**src/rtl/pong_game_fsm_if.sv**
```systemverilog
// rtl/pong_game_fsm_if.sv - game-control signal bundle between the pong datapath and its FSM
interface pong_game_fsm_if #(
   parameter int SCORE_W   = 4,
   parameter int MAX_SPEED = 3
);
   localparam int SPD_W = $clog2(MAX_SPEED + 1);

   logic               frame_tick;
   logic               start;
   logic               player_collision;
   logic               ai_collision;
   logic               player_scored;
   logic               ai_scored;
   logic               ball_too_high;
   logic               ball_too_low;
   logic               x_dir;
   logic               y_dir;
   logic               en_ball;
   logic               ball_reset;
   logic [SCORE_W-1:0] player_score;
   logic [SCORE_W-1:0] ai_score;
   logic [SPD_W-1:0]   speed;
   logic               game_over;
   logic               winner;

   modport master (
      output frame_tick, start, player_collision, ai_collision,
             player_scored, ai_scored, ball_too_high, ball_too_low,
      input  x_dir, y_dir, en_ball, ball_reset, player_score, ai_score,
             speed, game_over, winner
   );

   modport slave (
      input  frame_tick, start, player_collision, ai_collision,
             player_scored, ai_scored, ball_too_high, ball_too_low,
      output x_dir, y_dir, en_ball, ball_reset, player_score, ai_score,
             speed, game_over, winner
   );
endinterface

```
**src/rtl/pong_game_fsm.sv**
```systemverilog
// rtl/pong_game_fsm.sv - pong game sequencer: serve timing, ball direction, scoring, speed levels
module pong_game_fsm #(
   parameter int SCORE_W        = 4,
   parameter int WIN_SCORE      = 7,
   parameter int SERVE_DELAY    = 60,
   parameter int HITS_PER_LEVEL = 4,
   parameter int MAX_SPEED      = 3
) (
   input  logic            clk,
   input  logic            reset,
   pong_game_fsm_if.slave  bus
);
   localparam int SPD_W = $clog2(MAX_SPEED + 1);
   localparam int SRV_W = $clog2(SERVE_DELAY + 1);
   localparam int RAL_W = $clog2(HITS_PER_LEVEL + 1);

   localparam logic [SRV_W-1:0]   SERVE_LAST = SRV_W'(SERVE_DELAY - 1);
   localparam logic [RAL_W-1:0]   HITS_LAST  = RAL_W'(HITS_PER_LEVEL - 1);
   localparam logic [SCORE_W-1:0] WIN        = SCORE_W'(WIN_SCORE);
   localparam logic [SPD_W-1:0]   SPD_MAX    = SPD_W'(MAX_SPEED);
   localparam logic [SPD_W-1:0]   SPD_ONE    = SPD_W'(1);

   typedef enum logic [2:0] {IDLE, SERVE, PLAY, SCORED, OVER} state_t;

   state_t             state_q, state_d;
   logic               x_q, x_d, y_q, y_d, br_q, br_d, go_q, go_d, win_q, win_d;
   logic [SCORE_W-1:0] ps_q, ps_d, as_q, as_d;
   logic [SPD_W-1:0]   spd_q, spd_d;
   logic [RAL_W-1:0]   rally_q, rally_d;
   logic [SRV_W-1:0]   serve_q, serve_d;
   logic               hit;

   // A paddle only counts when the ball is travelling toward it, so a
   // collision held for several cycles bounces exactly once.
   assign hit = (bus.player_collision && !x_q) || (bus.ai_collision && x_q);

   always_comb begin
      state_d = state_q;
      x_d     = x_q;
      y_d     = y_q;
      ps_d    = ps_q;
      as_d    = as_q;
      spd_d   = spd_q;
      rally_d = rally_q;
      serve_d = serve_q;
      win_d   = win_q;
      unique case (state_q)
         IDLE, OVER: begin
            if (bus.start) begin
               state_d = SERVE;
               ps_d    = '0;
               as_d    = '0;
               win_d   = 1'b0;
            end
         end
         SERVE: begin
            if (bus.frame_tick) begin
               if (serve_q == SERVE_LAST) begin
                  state_d = PLAY;
                  serve_d = '0;
               end else begin
                  serve_d = serve_q + 1'b1;
               end
            end
         end
         PLAY: begin
            if (bus.player_scored || bus.ai_scored) begin
               state_d = SCORED;
               if (bus.player_scored && !bus.ai_scored) begin
                  ps_d = ps_q + 1'b1;
                  x_d  = 1'b0;
               end else if (bus.ai_scored && !bus.player_scored) begin
                  as_d = as_q + 1'b1;
                  x_d  = 1'b1;
               end
            end else if (hit) begin
               x_d = !x_q;
               if (rally_q == HITS_LAST) begin
                  rally_d = '0;
                  if (spd_q != SPD_MAX) spd_d = spd_q + 1'b1;
               end else begin
                  rally_d = rally_q + 1'b1;
               end
            end else if (bus.ball_too_high != bus.ball_too_low) begin
               y_d = bus.ball_too_high;
            end
         end
         SCORED: state_d = (ps_q == WIN || as_q == WIN) ? OVER : SERVE;
         default: state_d = IDLE;
      endcase

      if (state_d == SERVE && state_q != SERVE) begin
         spd_d   = SPD_ONE;
         rally_d = '0;
         serve_d = '0;
      end
      if (state_d == OVER && state_q != OVER) win_d = (ps_d == WIN);
      go_d = (state_d == OVER);
      br_d = (state_d != PLAY);
   end

   always_ff @(posedge clk or negedge reset) begin
      if (!reset) begin
         state_q <= IDLE;
         x_q     <= 1'b1;
         y_q     <= 1'b0;
         br_q    <= 1'b1;
         go_q    <= 1'b0;
         win_q   <= 1'b0;
         ps_q    <= '0;
         as_q    <= '0;
         spd_q   <= SPD_ONE;
         rally_q <= '0;
         serve_q <= '0;
      end else begin
         state_q <= state_d;
         x_q     <= x_d;
         y_q     <= y_d;
         br_q    <= br_d;
         go_q    <= go_d;
         win_q   <= win_d;
         ps_q    <= ps_d;
         as_q    <= as_d;
         spd_q   <= spd_d;
         rally_q <= rally_d;
         serve_q <= serve_d;
      end
   end

   assign bus.x_dir        = x_q;
   assign bus.y_dir        = y_q;
   assign bus.ball_reset   = br_q;
   assign bus.game_over    = go_q;
   assign bus.winner       = win_q;
   assign bus.player_score = ps_q;
   assign bus.ai_score     = as_q;
   assign bus.speed        = spd_q;
   assign bus.en_ball      = bus.frame_tick && (state_q == PLAY);
endmodule

```
**src/flat_wrapper.sv**
```systemverilog
// flat-port wrapper written by rule: the top's interface ports become plain ports
module pong_game_fsm_flat 
#(
   parameter int SCORE_W        = 4,
   parameter int WIN_SCORE      = 7,
   parameter int SERVE_DELAY    = 60,
   parameter int HITS_PER_LEVEL = 4,
   parameter int MAX_SPEED      = 3
)
  (clk, reset, bus_frame_tick, bus_start, bus_player_collision, bus_ai_collision, bus_player_scored, bus_ai_scored, bus_ball_too_high, bus_ball_too_low, bus_x_dir, bus_y_dir, bus_en_ball, bus_ball_reset, bus_player_score, bus_ai_score, bus_speed, bus_game_over, bus_winner);
  pong_game_fsm_if #(.SCORE_W(SCORE_W), .MAX_SPEED(MAX_SPEED)) bus_i ();
  input  logic clk;
  input  logic reset;
  input wire logic [$bits(bus_i.frame_tick)-1:0] bus_frame_tick;
  input wire logic [$bits(bus_i.start)-1:0] bus_start;
  input wire logic [$bits(bus_i.player_collision)-1:0] bus_player_collision;
  input wire logic [$bits(bus_i.ai_collision)-1:0] bus_ai_collision;
  input wire logic [$bits(bus_i.player_scored)-1:0] bus_player_scored;
  input wire logic [$bits(bus_i.ai_scored)-1:0] bus_ai_scored;
  input wire logic [$bits(bus_i.ball_too_high)-1:0] bus_ball_too_high;
  input wire logic [$bits(bus_i.ball_too_low)-1:0] bus_ball_too_low;
  output wire logic [$bits(bus_i.x_dir)-1:0] bus_x_dir;
  output wire logic [$bits(bus_i.y_dir)-1:0] bus_y_dir;
  output wire logic [$bits(bus_i.en_ball)-1:0] bus_en_ball;
  output wire logic [$bits(bus_i.ball_reset)-1:0] bus_ball_reset;
  output wire logic [$bits(bus_i.player_score)-1:0] bus_player_score;
  output wire logic [$bits(bus_i.ai_score)-1:0] bus_ai_score;
  output wire logic [$bits(bus_i.speed)-1:0] bus_speed;
  output wire logic [$bits(bus_i.game_over)-1:0] bus_game_over;
  output wire logic [$bits(bus_i.winner)-1:0] bus_winner;
  assign bus_i.frame_tick = bus_frame_tick;
  assign bus_i.start = bus_start;
  assign bus_i.player_collision = bus_player_collision;
  assign bus_i.ai_collision = bus_ai_collision;
  assign bus_i.player_scored = bus_player_scored;
  assign bus_i.ai_scored = bus_ai_scored;
  assign bus_i.ball_too_high = bus_ball_too_high;
  assign bus_i.ball_too_low = bus_ball_too_low;
  assign bus_x_dir = bus_i.x_dir;
  assign bus_y_dir = bus_i.y_dir;
  assign bus_en_ball = bus_i.en_ball;
  assign bus_ball_reset = bus_i.ball_reset;
  assign bus_player_score = bus_i.player_score;
  assign bus_ai_score = bus_i.ai_score;
  assign bus_speed = bus_i.speed;
  assign bus_game_over = bus_i.game_over;
  assign bus_winner = bus_i.winner;
  pong_game_fsm #(.SCORE_W(SCORE_W), .WIN_SCORE(WIN_SCORE), .SERVE_DELAY(SERVE_DELAY), .HITS_PER_LEVEL(HITS_PER_LEVEL), .MAX_SPEED(MAX_SPEED)) u_core (.clk(clk), .reset(reset), .bus(bus_i));
endmodule
```
**config.mk**
```make
export PLATFORM = ihp-sg13g2
export DESIGN_NAME = pong_game_fsm_flat
export DESIGN_NICKNAME = d
export VERILOG_FILES = /design/src/rtl/pong_game_fsm_if.sv /design/src/rtl/pong_game_fsm.sv /design/src/flat_wrapper.sv
export SDC_FILE = /design/constraint.sdc
export NUM_CORES = 1
export LEC_CHECK = 0
export BUFFER_PORTS_ARGS = -buffer_cell sg13g2_buf_4
export CAP_MARGIN = 20
export CELL_PAD_IN_SITES_DETAIL_PLACEMENT = 0
export CELL_PAD_IN_SITES_GLOBAL_PLACEMENT = 2
export CORE_AREA = 18 18 137 111
export CTS_CLUSTER_DIAMETER = 120
export DETAILED_ROUTE_END_ITERATION = 10
export DIE_AREA = 0 0 155 129
export GPL_TIMING_DRIVEN = 0
export MAX_ROUTING_LAYER = Metal4
export PLACE_DENSITY = 0.54
export SKIP_LAST_GASP = 1
export SLEW_MARGIN = 20
export SYNTH_ARGS = -nofsm -noshare
export SYNTH_HDL_FRONTEND = slang
export SYNTH_SLANG_ARGS = --single-unit
```
**constraint.sdc**
```tcl
create_clock -name clk -period 1.2 [get_ports clk]
set_input_delay 0.24 -clock clk [delete_from_list [all_inputs] [get_ports clk]]
set_output_delay 0.24 -clock clk [all_outputs]
set_load 0.02 [all_outputs]
```
**ihp-sg13g2_excerpts/config.mk**
```make
# Some lines of ihp-sg13g2/config.mk
# A value set with ?= is a default, which the design's own settings replace.
export DONT_USE_CELLS += \
sg13g2_lgcp_1 \
sg13g2_sighold \
sg13g2_slgcp_1 \
sg13g2_dfrbp_2
export IO_PLACER_V ?= Metal2
export IO_PLACER_H ?= Metal3
export CORE_MARGIN ?= 17.5
export PLACE_DENSITY ?= 0.65
export MIN_ROUTING_LAYER    ?= Metal2
export MAX_ROUTING_LAYER    ?= Metal5
```
**ihp-sg13g2_excerpts/tech.lef**
```lef
# Some lines of ihp-sg13g2/lef/sg13g2_tech.lef
LAYER Metal2
  TYPE ROUTING ;
  DIRECTION VERTICAL ;
  PITCH 0.48 ;
  WIDTH 0.20 ;
END Metal2
LAYER Metal3
  TYPE ROUTING ;
  DIRECTION HORIZONTAL ;
  PITCH 0.42 ;
  WIDTH 0.20 ;
END Metal3
LAYER Metal4
  TYPE ROUTING ;
  DIRECTION VERTICAL ;
  PITCH 0.48 ;
  WIDTH 0.20 ;
END Metal4
LAYER Metal5
  TYPE ROUTING ;
  DIRECTION HORIZONTAL ;
  PITCH 0.42 ;
  WIDTH 0.20 ;
END Metal5
# Some lines of ihp-sg13g2/lef/sg13g2_stdcell.lef
SITE CoreSite
  CLASS CORE ;
  SIZE 0.48 BY 3.78 ;
END CoreSite
```
**ihp-sg13g2_excerpts/setRC.tcl**
```tcl
# Some lines of ihp-sg13g2/setRC.tcl
# kohm/um and pF/um, for estimates until the routed wires are extracted.
set_layer_rc -layer Metal2 -resistance 2.53519E-03 -capacitance 1.69121E-04
set_layer_rc -layer Metal3 -resistance 1.54329E-03 -capacitance 1.82832E-04
set_layer_rc -layer Metal4 -resistance 6.31424E-04 -capacitance 1.66454E-04
set_layer_rc -layer Metal5 -resistance 6.84051E-04 -capacitance 8.57431E-05
set_wire_rc -signal -resistance 2.07259E-03 -capacitance 1.73072E-04
set_wire_rc -clock -resistance 2.48603E-03 -capacitance 1.44812E-04
```
**ihp-sg13g2_excerpts/cells.lib**
```liberty
/* Parts of the Liberty data used for synthesis and timing (excerpt, values as in the source).
   Cells: for some kinds of gate, the type with the most instances after synthesis of run 1. Some
   cells of the worst setup path after synthesis of run 1 are included. Delay tables are given for
   some arcs of that path. Where several tables fit an arc's edges, the slowest sets its delay;
   tables that set no delay on this path are left out. Further tables are examples, with their first
   few index points only. Everything else is left out. */
/* ihp-sg13g2/lib/sg13g2_stdcell_typ_1p20V_25C.lib */
library (sg13g2_stdcell_typ_1p20V_25C) {
  delay_model : table_lookup;
  capacitive_load_unit (1,pf);
  leakage_power_unit : "1pW";
  time_unit : "1ns";
  voltage_unit : "1V";
  nom_temperature : 25;
  nom_voltage : 1.2;
  operating_conditions (sg13g2_stdcell_typ_1p20V_25C) {
    process : 1;
    temperature : 25;
    voltage : 1.2;
  }
  lu_table_template (TIMING_DELAY_7x7ds1) {
    variable_1 : input_net_transition;
    variable_2 : total_output_net_capacitance;
  }
  power_lut_template (passive_POWER_7x1ds1) {
    variable_1 : input_transition_time;
  }
  cell (sg13g2_dfrbpq_1) {
    area : 48.9888;
    cell_leakage_power : 510.516;
    pin (Q) {
      direction : "output";
      function : "IQ";
    }
    pin (CLK) {
      direction : "input";
      capacitance : 0.00276968;
      rise_capacitance : 0.00296935;
      fall_capacitance : 0.00253673;
      internal_power () {
        rise_power (passive_POWER_7x1ds1) {
          index_1 ("0.0186, 0.0966");
          values ( \
            "0.0110468, 0.0106605" \
          );
        }
      }
    }
    pin (D) {
      direction : "input";
      capacitance : 0.00141962;
      rise_capacitance : 0.00140953;
      fall_capacitance : 0.00142972;
    }
    pin (RESET_B) {
      direction : "input";
      capacitance : 0.00508666;
      rise_capacitance : 0.00509659;
      fall_capacitance : 0.00507838;
    }
    ff (IQ,IQN) {
      clear : "RESET_B'";
      clocked_on : "CLK";
      next_state : "D";
    }
  }
  cell (sg13g2_inv_1) {
    area : 5.4432;
    cell_leakage_power : 63.0032;
    pin (Y) {
      direction : "output";
      function : "!(A)";
    }
    pin (A) {
      direction : "input";
      capacitance : 0.00286745;
      rise_capacitance : 0.0029192;
      fall_capacitance : 0.00281571;
    }
  }
  cell (sg13g2_nand4_1) {
    area : 10.8864;
    pin (Y) {
      direction : "output";
      function : "!(A*B*C*D)";
      timing () {
        related_pin : "C";
        timing_sense : negative_unate;
        timing_type : combinational;
        cell_fall (TIMING_DELAY_7x7ds1) {
          index_1 ("0.0186, 0.0966, 0.174, 0.3294, 0.6408, 1.263, 2.5074");
          index_2 ("0.001, 0.0234, 0.039, 0.0648, 0.108, 0.18, 0.3");
          values ( \
            "0.0791897, 0.257114, 0.379621, 0.581898, 0.920276, 1.48483, 2.42468", \
            "0.10484, 0.287102, 0.410026, 0.612881, 0.951772, 1.51633, 2.45636", \
            "0.122763, 0.31317, 0.436788, 0.639716, 0.978718, 1.5433, 2.48382", \
            "0.149237, 0.359991, 0.487556, 0.692292, 1.03187, 1.59691, 2.53813", \
            "0.184844, 0.43981, 0.57861, 0.793643, 1.13878, 1.70466, 2.64554", \
            "0.231357, 0.56474, 0.728882, 0.968928, 1.3381, 1.91894, 2.86522", \
            "0.305536, 0.750595, 0.96008, 1.24848, 1.67121, 2.30329, 3.28792" \
          );
        }
      }
    }
    pin (A) {
      direction : "input";
      capacitance : 0.00287103;
      rise_capacitance : 0.00290247;
      fall_capacitance : 0.00283958;
    }
    pin (B) {
      direction : "input";
      capacitance : 0.00301034;
      rise_capacitance : 0.00310698;
      fall_capacitance : 0.00291369;
    }
    pin (C) {
      direction : "input";
      capacitance : 0.00302907;
      rise_capacitance : 0.00313842;
      fall_capacitance : 0.00291972;
    }
    pin (D) {
      direction : "input";
      capacitance : 0.00299934;
      rise_capacitance : 0.00312127;
      fall_capacitance : 0.00287742;
    }
  }
  cell (sg13g2_o21ai_1) {
    area : 9.072;
    cell_leakage_power : 126.64;
    pin (Y) {
      direction : "output";
      function : "!((A1+A2)*B1)";
      timing () {
        related_pin : "B1";
        timing_sense : negative_unate;
        timing_type : combinational;
        when : "(!A1 * A2)";
        cell_rise (TIMING_DELAY_7x7ds1) {
          index_1 ("0.0186, 0.0966, 0.174, 0.3294, 0.6408, 1.263, 2.5074");
          index_2 ("0.001, 0.0234, 0.039, 0.0648, 0.108, 0.18, 0.3");
          values ( \
            "0.0262113, 0.103863, 0.156151, 0.242507, 0.386914, 0.627693, 1.0289", \
            "0.049992, 0.147256, 0.200681, 0.287231, 0.43188, 0.672791, 1.0747", \
            "0.0625123, 0.18345, 0.241251, 0.329751, 0.474512, 0.715363, 1.11694", \
            "0.0802571, 0.241576, 0.311932, 0.411152, 0.56194, 0.803997, 1.20556", \
            "0.103777, 0.328262, 0.421662, 0.547293, 0.722422, 0.979961, 1.38616", \
            "0.13537, 0.446501, 0.576663, 0.744918, 0.972709, 1.28196, 1.72688", \
            "0.176977, 0.604649, 0.788552, 1.02673, 1.33513, 1.7471, 2.29607" \
          );
        }
      }
    }
    pin (A1) {
      direction : "input";
      capacitance : 0.00337155;
      rise_capacitance : 0.00346418;
      fall_capacitance : 0.00327892;
    }
    pin (A2) {
      direction : "input";
      capacitance : 0.0033406;
      rise_capacitance : 0.00352754;
      fall_capacitance : 0.00315366;
    }
    pin (B1) {
      direction : "input";
      capacitance : 0.00320963;
      rise_capacitance : 0.00329962;
      fall_capacitance : 0.00311964;
    }
  }
}
```
# After elaboration in Yosys (flattened, before gate mapping)

Cells that the tools add are included.

Word-level logic and storage cells: 109
Input port bits: 10
Output and inout bits: 16
Register bits: 27

Bitwise logic cells: 2
Muxes and demuxes: 37
Add/sub/neg operators: 5
Equal/unequal tests: 22
Reduce and logical (&&, ||, !) cells: 32

Operators by type and width:

| kind                  | number |
|---|---|
| $mux W3               | 10 |
| $mux W4               | 7 |
| $mux W6               | 4 |
| $reduce_bool A2 Y1    | 10 |
| $pmux W4 S2           | 2 |
| $eq A4 B3 Y1 const B  | 3 |
| $mux W2               | 6 |
| $pmux W3 S4           | 1 |
| $reduce_and A5 Y1     | 2 |
| $eq A3 B2 Y1 const B  | 3 |
| $add A4 B1 Y4 const B | 2 |
| $ne A2 B2 Y1 const B  | 4 |
| $logic_and A1 B1 Y1   | 7 |
| $mux W1               | 7 |
| $add A6 B1 Y6 const B | 1 |
| $eq A3 B1 Y1 const B  | 2 |
| $eq A3 B3 Y1 const B  | 2 |
| $eq A6 B6 Y1 const B  | 1 |
| $ne A3 B3 Y1 const B  | 2 |
| $reduce_and A3 Y1     | 2 |
| $ne A2 B1 Y1 const B  | 2 |
| $reduce_and A2 Y1     | 2 |
| $reduce_and A4 Y1     | 1 |
| $add A3 B1 Y3 const B | 1 |
| other kinds (9)       | 14 |

# Logic depth before layout (Yosys ltp)

Gate-level depths: netlist of run 1.

Depth after elaboration: 8
Mapped depth: 6
Mapped depth without buffers: 4

# Worst setup path before layout of run 1

OpenSTA, ideal clock, no wires.

Kind: reg-to-reg
Start: reg u_core.state_q[1]
End: reg u_core.spd_q[1], in the netlist u_core.bus.speed[1]
Slack: 0.157 ns
Stages on the path, launching flop included: 5
Arrival: 0.915 ns
Setup time: 0.128 ns
Period minus slack after synthesis: 1.043 ns
Buffers on the path: 0
Required time: 1.072 ns
Cells stage by stage: dfrbpq_1 -> nor2b_2 -> nand4_1 -> or4_1 -> o21ai_1

Longest elaborated chain between the ends: 7
Elaborated cells on any way between the ends: 21
Classes of those cells: eq/ne: 7; mux: 6; reduce/logical: 8

Ends and longest elaborated chain:

| item                                                                | RTL line                                 | text |
|---|---|---|
| start, declared                                                     | pong_game_fsm.sv:25                      | `state_t state_q, state_d;` |
| start signal, assigned                                              | pong_game_fsm.sv:116                     | `state_q <= state_d;` |
| $eq A3 B3 Y1, or another cell as far along                          | pong_game_fsm.sv:47                      | `unique case (state_q)` |
| $reduce_or A2 Y1 or $mux W3 (tied branches)                         | pong_game_fsm.sv:47, pong_game_fsm.sv:57 |  |
| $pmux W3 S4                                                         | pong_game_fsm.sv:47                      |  |
| $eq A3 B1 Y1                                                        | pong_game_fsm.sv:92                      | `if (state_d == SERVE && state_q != SERVE) begin` |
| $logic_and A1 B1 Y1                                                 | pong_game_fsm.sv:92                      |  |
| $ne A2 B2 Y1 (no source line) or $reduce_bool A2 Y1 (tied branches) | n/a                                      |  |
| $reduce_and A5 Y1 (no source line)                                  | n/a                                      |  |
| end signal, assigned                                                | pong_game_fsm.sv:124                     | `spd_q <= spd_d;` |
| end, declared                                                       | pong_game_fsm.sv:28                      | `logic [SPD_W-1:0] spd_q, spd_d;` |

Several ways; a longest one is shown, not always the timed one.
A chain may end at the register's enable or synchronous reset.

# Final worst setup path of run 1

Start: reg u_core.state_q[0]
End: reg u_core.serve_q[3]

Longest elaborated chain between the ends: 7
Elaborated cells on any way between the ends: 18
Classes of those cells: eq/ne: 6; mux: 6; reduce/logical: 6

Ends and longest elaborated chain:

| item                                        | RTL line                                 | text |
|---|---|---|
| $eq A3 B3 Y1, or another cell as far along  | pong_game_fsm.sv:47                      |  |
| $reduce_or A2 Y1 or $mux W3 (tied branches) | pong_game_fsm.sv:47, pong_game_fsm.sv:57 |  |
| $pmux W3 S4                                 | pong_game_fsm.sv:47                      |  |
| $eq A3 B1 Y1                                | pong_game_fsm.sv:92                      |  |
| $logic_and A1 B1 Y1                         | pong_game_fsm.sv:92                      |  |
| $reduce_bool A2 Y1 (no source line)         | n/a                                      |  |
| $reduce_and A2 Y1 (no source line)          | n/a                                      |  |
| end signal, assigned                        | pong_game_fsm.sv:126                     | `serve_q <= serve_d;` |
| end, declared                               | pong_game_fsm.sv:30                      | `logic [SRV_W-1:0] serve_q, serve_d;` |

Several ways; a longest one is shown, not always the timed one.

# Use of the excerpt's cells after synthesis of run 1

Cells by type:

| library cell     | number | area (µm²) |
|---|---|---|
| dfrbpq_1         | 26     | 1273.7 |
| o21ai_1          | 21     | 190.5 |
| inv_1            | 15     | 81.6 |
| nand4_1          | 2      | 21.8 |
| other types (24) | 102    | 1014.1 |
| total            | 166    | 2581.7 |

# Worst setup path after synthesis of run 1, arc by arc

OpenSTA, ideal clock, no wires.

Kind: reg-to-reg
Clock arrival at the launching flip-flop: 0.0000 ns

Arc by arc:

| library cell | arc      | transitions  | input slew (ns) | fanout | load (pF) | arc delay (ns) |
|---|---|---|---|---|---|---|
| dfrbpq_1     | CLK to Q | rise to rise | 0.0000          | 8      | 0.0229    | 0.2110 |
| nor2b_2      | B_N to Y | rise to rise | 0.1012          | 7      | 0.0212    | 0.1778 |
| nand4_1      | C to Y   | rise to fall | 0.1188          | 6      | 0.0191    | 0.2592 |
| or4_1        | D to X   | fall to fall | 0.2420          | 2      | 0.0062    | 0.2279 |
| o21ai_1      | B1 to Y  | fall to rise | 0.0557          | 1      | 0.0014    | 0.0391 |

Arrival: 0.9151 ns
Required time: 1.0722 ns
Slack: 0.1571 ns

==> results of run 1 <==
## placed cells by master (no fill, tap or decap), types with 3 or more instances in the layout
| cell type | count |
|---|---|
| nor3_1 | 6 |
| or2_1 | 3 |
| inv_1 | 17 |
| a221oi_1 | 3 |
| and2_1 | 4 |
| nor2_1 | 10 |
| nand2b_1 | 7 |
| nand2_1 | 14 |
| buf_4 | 33 |
| a22oi_1 | 4 |
| dfrbpq_1 | 22 |
| xnor2_1 | 4 |
| or4_1 | 3 |
| and3_1 | 5 |
| a21oi_1 | 10 |
| nand3b_1 | 4 |
| o21ai_1 | 21 |
| buf_1 | 16 |
| dfrbpq_2 | 4 |
| nand3_1 | 7 |
## cells by family after synthesis
family / count (synthesis) / synth area share
multiplexers: 2 / 0.01406
buffers and inverters: 19 / 0.04428
flip-flops: 26 / 0.4934
AND/OR/NAND/NOR: 75 / 0.2734
XOR/XNOR: 4 / 0.02249
AO/OA/AOI/OAI: 40 / 0.1524
## timing repair
| item | CTS | global route |
|---|---|---|
| resized for setup | 8 | 3 |
| endpoints found under the setup margin | 14 | 13 |
| setup buffers | 7 | 4 |
| pin swaps | 3 | 1 |
## Yosys cell counts
cell type and instances:
or3_1 2, a22oi_1 4, nand3b_1 4, a21o_1 2
nor4_1 2, a21oi_1 10, or2_1 3, nor2b_1 1
or4_1 3, buf_2 2, nand2b_1 8, and4_1 1
inv_1 15, nand3_1 7, nor3_1 6, nand2_1 14
xnor2_1 4, and2_1 4, dfrbpq_1 26, inv_2 1
and3_1 5, o21ai_1 21, nor2_1 12, nor2b_2 1
nand4_1 2, buf_1 1, a221oi_1 3, mux2_1 2
## flip-flops by register name, indices dropped and copies added (netlist names)
name and cells:
u_core.bus.game_over 1, u_core.serve_q 6, u_core.state_q 2, u_core.bus.x_dir 1
u_core.bus.speed 2, u_core.bus.ball_reset 1, u_core.bus.ai_score 4, u_core.bus.player_score 4
u_core.rally_q 3, u_core.bus.y_dir 1, u_core.bus.winner 1
## final cells by class
| type | count | area, µm² |
|---|---|---|
| plain buffers | 3 | 25.40 |
| clock buffers | 5 | 72.58 |
| clock inverters | 2 | 10.89 |
| fillers | 737 | 7555 |
| inverters | 16 | 88.91 |
| multi-input cells | 121 | 1207 |
| flip-flops and latches | 26 | 1281 |
| repair buffers | 43 | 515.3 |
## per-layer routing
metal | part of all wire | up-vias
Metal1 | - | 700
Metal5 | 0 | -
Metal4 | 0.0018 | 0
Metal3 | 0.50 | 8
Metal2 | 0.50 | 582
## worst paths after layout
kind,from,end,depth (start not counted)
hold reg to reg,u_core.rally_q[2],u_core.rally_q[2],2
setup reg to reg,u_core.state_q[0],u_core.serve_q[3],8
max in group asynchronous,reset,u_core.bus.y_dir,3
min in group asynchronous,reset,u_core.state_q[1],3
setup / recovery,u_core.state_q[0],u_core.serve_q[3],8
hold / removal,bus_ai_scored,u_core.bus.x_dir,2
## critical path, stage by stage (launching register included)
cell      delay [ns]
dfrbpq_1        0.19
buf_2           0.09
buf_4           0.12
nor2_2          0.06
and2_1          0.10
a21o_1          0.12
buf_2           0.09
buf_4           0.10
nor3_1          0.10
## stage by stage
stage,area [µm²],cells
2_1_floorplan,2582,166
3_3_place_gp,2945,191
3_5_place_dp,2996,198
4_1_cts,3159,212
5_1_grt,3201,216
6_report,3201,216
## power by group
group	total (mW)	internal [mW]	switching (mW)
Sequential	1.41	1.33	0.0764
Combinational	0.284	0.136	0.147
Clock	0.356	0.159	0.196
Total	2.05	1.63	0.420
==> metrics.md, run 1 <==
| Metric | Value |
|---|---|
| Status | `finished clean` |
| Max rail drop VDD | `5441 µV` |
| Metal4 Wirelength | `10 µm` |
| Yosys cell types | `28` |
| Tap cells | `0` |
| Cell taking the most area after synthesis | `dfrbpq_1` |
| # H-tree levels | `2` |
| DRT Wirelength | `5.687 mm` |
| Fin crit period | `1.112 ns` |
| Vias | `1,290` |
| Startpoint Class | `flop` |
| Hold buffer count at cts | `0` |
| Vias/cell | `5.972` |
| Fin util | `0.2976` |
| Lkg Pwr | `485.0 nW` |
| Crit. End Element | `flop` |
| RSZ-0062 raised after global routing | `false` |
| Die Area | `0.02000 mm²` |
| Post-Syn Instances | `166` |
| P&R area growth vs syn | `23.96%` |
| GRT Total Usage | `0.05522` |
| Worst slew pin tran | `0.3042 ns` |
| DPL Wire Length | `4.370 mm` |
| Most Crowded Layer GR | `Metal2` |
| N_diodes | `0` |
| Flop2flop setup slack | `0.09 ns` |
| Core footprint | `0.01076 mm²` |
| Clock root cell | `buf_4` |
| Grt Metal2 use | `0.08772` |
| DIE WIDTH | `155 µm` |
| PwrDens | `639.2 mW/mm²` |
| Synth Register Bits | `26` |
| Setup CP Type | `flop to flop` |
| Max Slew Vio Count | `0` |
| Setup violators final | `0` |
| Synth warn | `1` |
| Worst path arrival time | `1.18 ns` |
| First DRT Iteration DRCs | `39` |
| Synth Area per Inst | `15.55 µm²` |
| Port buffer count | `25` |
| Remaining DRCs | `0` |
| Hold Crit Class | `input port to flop` |
| Total chip power | `2.046 mW` |
| Pin count of the biggest net entering global routing | `9` |
| Total negative slack | `0 ns` |
| Clock latency on the worst-skew pair | `0.20 ns` |
| Maximum fanout along the worst path | `8` |
| WL Metal3 | `2.839 mm` |
| Tcrit/Tclk final | `0.9264` |
| Final WS setup | `0.08831 ns` |
| Initial Util | `0.2400` |
| Row count | `24` |
| Mapped Nets | `176` |
| DRT Metal2 WL | `2.838 mm` |
| Max-fanout violation count | `0` |
| Req. time, crit path | `1.26 ns` |
| Setup Slack @ Placement | `-0.1816 ns` |
| Initial DRT Pass Iterations | `4` |
| Max-cap violations | `0` |
| CTS Buf Count | `5` |
| Initial antenna violation count | `0` |
| Die height | `129 µm` |
| Metal4 Use GR | `0` |
| Largest cells by area after synthesis | `dfrbpq_1, o21ai_1, nand2_1` |
| TritonCTS clock tree | `built` |
| Netlist Area Pre-Place | `0.002582 mm²` |
| Final nets | `226` |
| Number of global-route vias before repair | `1,360` |
| Reg clk slew, reported paths | `0.05 ns` |
| F_max | `0.8995 GHz` |
| Total gr overflow | `0` |
| Final Hold Fails | `0` |
| Drt wl/cell | `26.33 µm` |
| Worst relative slew slack | `0.8787` |
| CTS sink cnt | `26` |
| Worst Skew | `0.003825 ns` |
| Metal3 usage | `0.07196` |
| Placer Congestion | `0.5705` |
| WHS | `0.2166 ns` |
| DRT antenna net count | `0` |
| Top cell type's share of synthesized area | `0.4934` |
| # IOs | `26` |
| Clk buf depth | `2` |
| Sequential-to-total area share from yosys stat | `0.4934` |
| Ratio of cells with drive above 1 in the final layout | `0.2037` |
| First-pass GRT wire length | `8.690 mm` |
Note: power is estimated with default switching activity, not from simulation.
==> inputs of run 2 (changes only) <==
Settings changed: SETUP_SLACK_MARGIN set to 0.5.
==> metrics.md, run 2 (same netlist as run 1, synthesis figures left out) <==
| Metric | Value |
|---|---|
| PwrDens | `551.4 mW/mm²` |
| Final Hold Fails | `0` |
| Total negative slack | `0 ns` |
| Fillers | `709` |
| Die height | `129 µm` |
| Reg with most FFs | `u_core.serve_q` |
| Max rail drop VDD | `9822 µV` |
| Final WS setup | `0.1280 ns` |
| Initial Util | `0.2400` |
| Initial DRT Pass Iterations | `4` |
| Flop pwr share | `0.631` |
| Max Slew Vio Count | `0` |
| Port buffer count | `25` |
| N_diodes | `0` |
| Worst slew pin tran | `0.2013 ns` |
| Maximum fanout along the worst path | `6` |
| Area of the multi-input gates | `0.001315 mm²` |
| Clock root cell | `buf_4` |
| Final nets | `270` |
| Commonest non-fill, non-tap cell in the layout | `buf_1` |
| # IOs | `26` |
| Max reg flops | `6` |
| Die Area | `0.02000 mm²` |
| Number of global-route vias before repair | `1,616` |
| Most frequent cells in the layout | `buf_1, buf_8, o21ai_1, buf_4, dfrbpq_2` |
| Remaining DRCs | `0` |
| Fin util | `0.3779` |
| Tap cells | `0` |
| P&R area growth vs syn | `57.41%` |
| Req. time, crit path | `0.96 ns` |
| Max-fanout violation count | `0` |
| Flop2flop setup slack | `0.13 ns` |
| Hold Crit Class | `input port to flop` |
| Pin count of the biggest net entering global routing | `9` |
| # H-tree levels | `2` |
| Status | `finished clean` |
| TritonCTS clock tree | `built` |
| Non-filler cells, final | `261` |
| Power share of the clock group | `0.173` |
| Combinational share of power | `0.197` |
| Hold buffer count at cts | `0` |
| Storage element area | `0.001306 mm²` |
| Setup CP Type | `flop to primary output` |
| Psw | `491.6 µW` |
| Row count | `24` |
| DRT antenna net count | `0` |
| Reg2reg path depth | `8` |
| Total gr overflow | `0` |
| CTS sink cnt | `26` |
| GRT Total Usage | `0.06455` |
| Setup violators final | `0` |
| Worst relative slew slack | `0.9197` |
| Vias | `1,454` |
| DPL Wire Length | `4.300 mm` |
| Startpoint Class | `flop` |
| DRT Wirelength | `6.533 mm` |
| First DRT Iteration DRCs | `47` |
| Clk buf depth | `2` |
| Ratio of cells with drive above 1 in the final layout | `0.3985` |
| Vias/cell | `5.571` |
| Crit. End Element | `primary output` |
| Placer Congestion | `0.5634` |
| Core footprint | `0.01076 mm²` |
| Total chip power | `2.241 mW` |
| Tcrit/Tclk final | `0.8933` |
| Sw Ratio | `0.2194` |
| Reg clk slew, reported paths | `0.06 ns` |
| Cells after DPL | `197` |
| DIE WIDTH | `155 µm` |
| Worst path arrival time | `0.83 ns` |
| CTS Buf Count | `5` |
| Fin crit period | `1.072 ns` |
| First-pass GRT wire length | `10.32 mm` |
| Lkg Pwr | `444.4 nW` |
| Initial antenna violation count | `0` |
| Max-cap violations | `0` |
| RSZ-0062 raised after global routing | `true` |
| Pint | `1.749 mW` |
| Clock latency on the worst-skew pair | `0.21 ns` |
| Drt wl/cell | `25.03 µm` |
| Setup Slack @ Placement | `-0.2668 ns` |
| Worst Skew | `0.01036 ns` |
| Worst Hold Depth | `2` |
| F_max | `0.9328 GHz` |
## run 2: worst paths after layout
path                              startpoint                   to
setup / recovery           u_core.state_q[0]          bus_en_ball
hold / removal                 bus_ai_scored     u_core.bus.x_dir
setup reg to reg           u_core.state_q[1]  u_core.bus.speed[1]
hold reg to reg            u_core.rally_q[2]    u_core.rally_q[2]
max in group asynchronous              reset    u_core.serve_q[2]
min in group asynchronous              reset    u_core.state_q[1]
## run 2: power groups by stage
stage	Sequential (mW)	Combinational (mW)	Clock, mW
2_1_floorplan	1.42	0.217	0
3_3_place_gp	1.42	0.322	0
3_5_place_dp	1.42	0.335	0
4_1_cts	1.41	0.403	0.404
5_1_grt	1.42	0.484	0.440
6_report	1.41	0.440	0.387
## run 2: area by class of cell
cell class / count / share of cell area
plain buffers: 3 / 0.01384
clock buffers: 6 / 0.01964
clock inverters: 2 / 0.002679
inverters: 16 / 0.02679
multi-input cells: 121 / 0.3237
flip-flops and latches: 26 / 0.3214
repair buffers: 87 / 0.2920
## run 2: what timing repair did
item,CTS,global route
cloned,0,0
resized for setup,57,19
setup buffers,45,11
pin swaps,19,8
endpoints found under the setup margin,65,42
## run 2: worst max-delay path, stage by stage (launching register included)
cell	delay, ns
dfrbpq_1	0.18
buf_2	0.08
buf_8	0.08
nor2_2	0.08
and2_2	0.13
buf_8	0.07
## run 2: through the flow
stage	hold WS, ns	instance area, µm²
after detailed placement	0.2758	3079
after global routing	0.1954	4064
after CTS	0.2011	3870
after floorplan	0.2651	2673
after global placement	0.2748	3035
final	0.2117	4064
## run 2: per-layer routing
| metal | vias up | share of wire | wire length (µm) | GRT usage |
|---|---|---|---|---|
| Metal5 | - | 0 | 0 | - |
| Metal4 | 0 | 0.0011 | 7 | 0 |
| Metal3 | 4 | 0.44 | 2892 | 0.07653 |
| Metal2 | 654 | 0.56 | 3632 | 0.1128 |
| Metal1 | 796 | - | - | - |
==> inputs of run 3 (changes only) <==
Settings changed: CORE_AREA 18 18 137 111 to 18 18 117 96, DIE_AREA 0 0 155 129 to 0 0 135 114, PLACE_DENSITY 0.54 to 0.75.
==> metrics.md, run 3 (same netlist as run 1, synthesis figures left out) <==
| Metric | Value |
|---|---|
| Status | `finished clean` |
| First DRT Iteration DRCs | `82` |
| Storage element area | `0.001305 mm²` |
| Area of the multi-input gates | `0.001314 mm²` |
| Setup CP Type | `flop to flop` |
| Hold Crit Class | `input port to flop` |
| Maximum fanout along the worst path | `7` |
| # IOs | `26` |
| Clock latency on the worst-skew pair | `0.20 ns` |
| Initial Util | `0.3471` |
| Hold buffer count at cts | `0` |
| Max Slew Vio Count | `0` |
| Die Area | `0.01539 mm²` |
| Tcrit/Tclk final | `0.9010` |
| Max-fanout violation count | `0` |
| Metal4 Wirelength | `139 µm` |
| Final nets | `272` |
| Worst path arrival time | `1.16 ns` |
| Hold Crit Endpoint | `u_core.bus.x_dir` |
| Total negative slack | `0 ns` |
| DRT Metal2 WL | `3.434 mm` |
| Most frequent cells in the layout | `buf_1, buf_8, o21ai_1` |
| Drt wl/cell | `23.53 µm` |
| Lkg Pwr | `242.6 nW` |
| WL Metal3 | `2.615 mm` |
| Core footprint | `0.007439 mm²` |
| Worst slew pin tran | `0.2453 ns` |
| Worst Hold Depth | `2` |
| Clock root cell | `buf_4` |
| Hold Startpoint | `bus_ai_scored` |
| Die height | `114 µm` |
| Flop2flop setup slack | `0.12 ns` |
| Cell area after layout | `0.004081 mm²` |
| Vias/cell | `5.791` |
| Fillers | `426` |
| Placed Area | `0.003079 mm²` |
| First-pass GRT wire length | `10.10 mm` |
| DPL Wire Length | `3.949 mm` |
| DRT Wirelength | `6.189 mm` |
| Vias | `1,523` |
| Crit. End Element | `flop` |
| Reg with most FFs | `u_core.serve_q` |
| Remaining DRCs | `0` |
| Max rail drop VDD | `4581 µV` |
| RSZ-0062 raised after global routing | `true` |
| Max reg flops | `6` |
| Final Hold Fails | `0` |
| GRT Total Usage | `0.08213` |
| Setup violators final | `0` |
| Row count | `20` |
| P&R area growth vs syn | `58.05%` |
| Worst relative slew slack | `0.9022` |
| # H-tree levels | `2` |
| Total chip power | `2.239 mW` |
| PwrDens | `548.7 mW/mm²` |
| N_diodes | `0` |
| Reg clk slew, reported paths | `0.06 ns` |
| Pin count of the biggest net entering global routing | `9` |
| CTS sink cnt | `26` |
| Reg2reg end | `u_core.serve_q[4]` |
| Ratio of cells with drive above 1 in the final layout | `0.3954` |
| CTS Buf Count | `5` |
| Fin util | `0.5485` |
| Commonest non-fill, non-tap cell in the layout | `buf_1` |
| Initial DRT Pass Iterations | `4` |
| Worst Skew | `0.01061 ns` |
| Max-cap violations | `0` |
| Total gr overflow | `0` |
| Req. time, crit path | `1.28 ns` |
| Fin crit period | `1.081 ns` |
| DIE WIDTH | `135 µm` |
| DRT antenna net count | `0` |
| Tap cells | `0` |
| Port buffer count | `25` |
| Clk buf depth | `2` |
| Startpoint Class | `flop` |
| Placer Congestion | `0.5729` |
| Number of global-route vias before repair | `1,629` |
| Reg-to-Reg Start | `u_core.bus.game_over` |
| Initial antenna violation count | `0` |
| TritonCTS clock tree | `built` |
| Reg2reg path depth | `7` |
| F_max | `0.9249 GHz` |
==> run 3: final cells by class <==
| class | count | share of cell area |
|---|---|---|
| Multi-Input combinational cell | 121 | 0.3219 |
| Sequential cell | 26 | 0.3197 |
| Timing Repair Buffer | 89 | 0.3010 |
| Inverter | 16 | 0.02490 |
| Clock buffer | 6 | 0.01956 |
| Buffer | 3 | 0.01023 |
| Clock inverter | 2 | 0.002668 |
==> run 3: what timing repair did <==
item                                    4_1_cts  5_1_grt
endpoints found under the setup margin       50       43
pin swaps                                    23        9
gates resized for setup                      64       15
setup buffers                                50        8
==> run 3: worst max path at each step <==
stage                          from             endpoint  depth (start not counted)
4_1_cts        u_core.bus.game_over    u_core.bus.winner                          6
3_3_place_gp      u_core.state_q[1]  u_core.bus.speed[1]                          4
2_1_floorplan     u_core.state_q[1]  u_core.bus.speed[0]                          4
5_1_grt        u_core.bus.game_over    u_core.bus.winner                          6
3_5_place_dp      u_core.state_q[0]  u_core.bus.speed[1]                          8
6_report       u_core.bus.game_over    u_core.serve_q[4]                          7
==> run 3: per-stage QoR <==
stage | std cells | hold WS [ns] | worst slack, ns
3_3_place_gp | 191 | 0.2754 | -0.03889
4_1_cts | 255 | 0.2175 | 0.1100
2_1_floorplan | 166 | 0.2651 | 0.1936
5_1_grt | 263 | 0.2382 | 0.02038
6_report | 263 | 0.2305 | 0.1188
3_5_place_dp | 197 | 0.2960 | -0.2151
==> run 3: per-layer routing <==
layer   GRT usage  vias up  share of wire
Metal5          -        -              0
Metal4          0        0          0.022
Metal3    0.08967       29           0.42
Metal2     0.1541      698           0.55
Metal1          -      796              -
==> run 3: where the power goes <==
part | total, mW | switching [mW] | internal (mW)
Clock | 0.378 | 0.209 | 0.169
Sequential | 1.41 | 0.0691 | 1.34
Combinational | 0.447 | 0.211 | 0.236
==> run 3: worst max-delay path, stage by stage (launching register included) <==
cell	delay, ns
dfrbpq_2	0.20
buf_2	0.08
buf_8	0.08
nand2b_1	0.09
buf_2	0.09
nor4_2	0.18
nand3b_1	0.16
a21oi_2	0.08
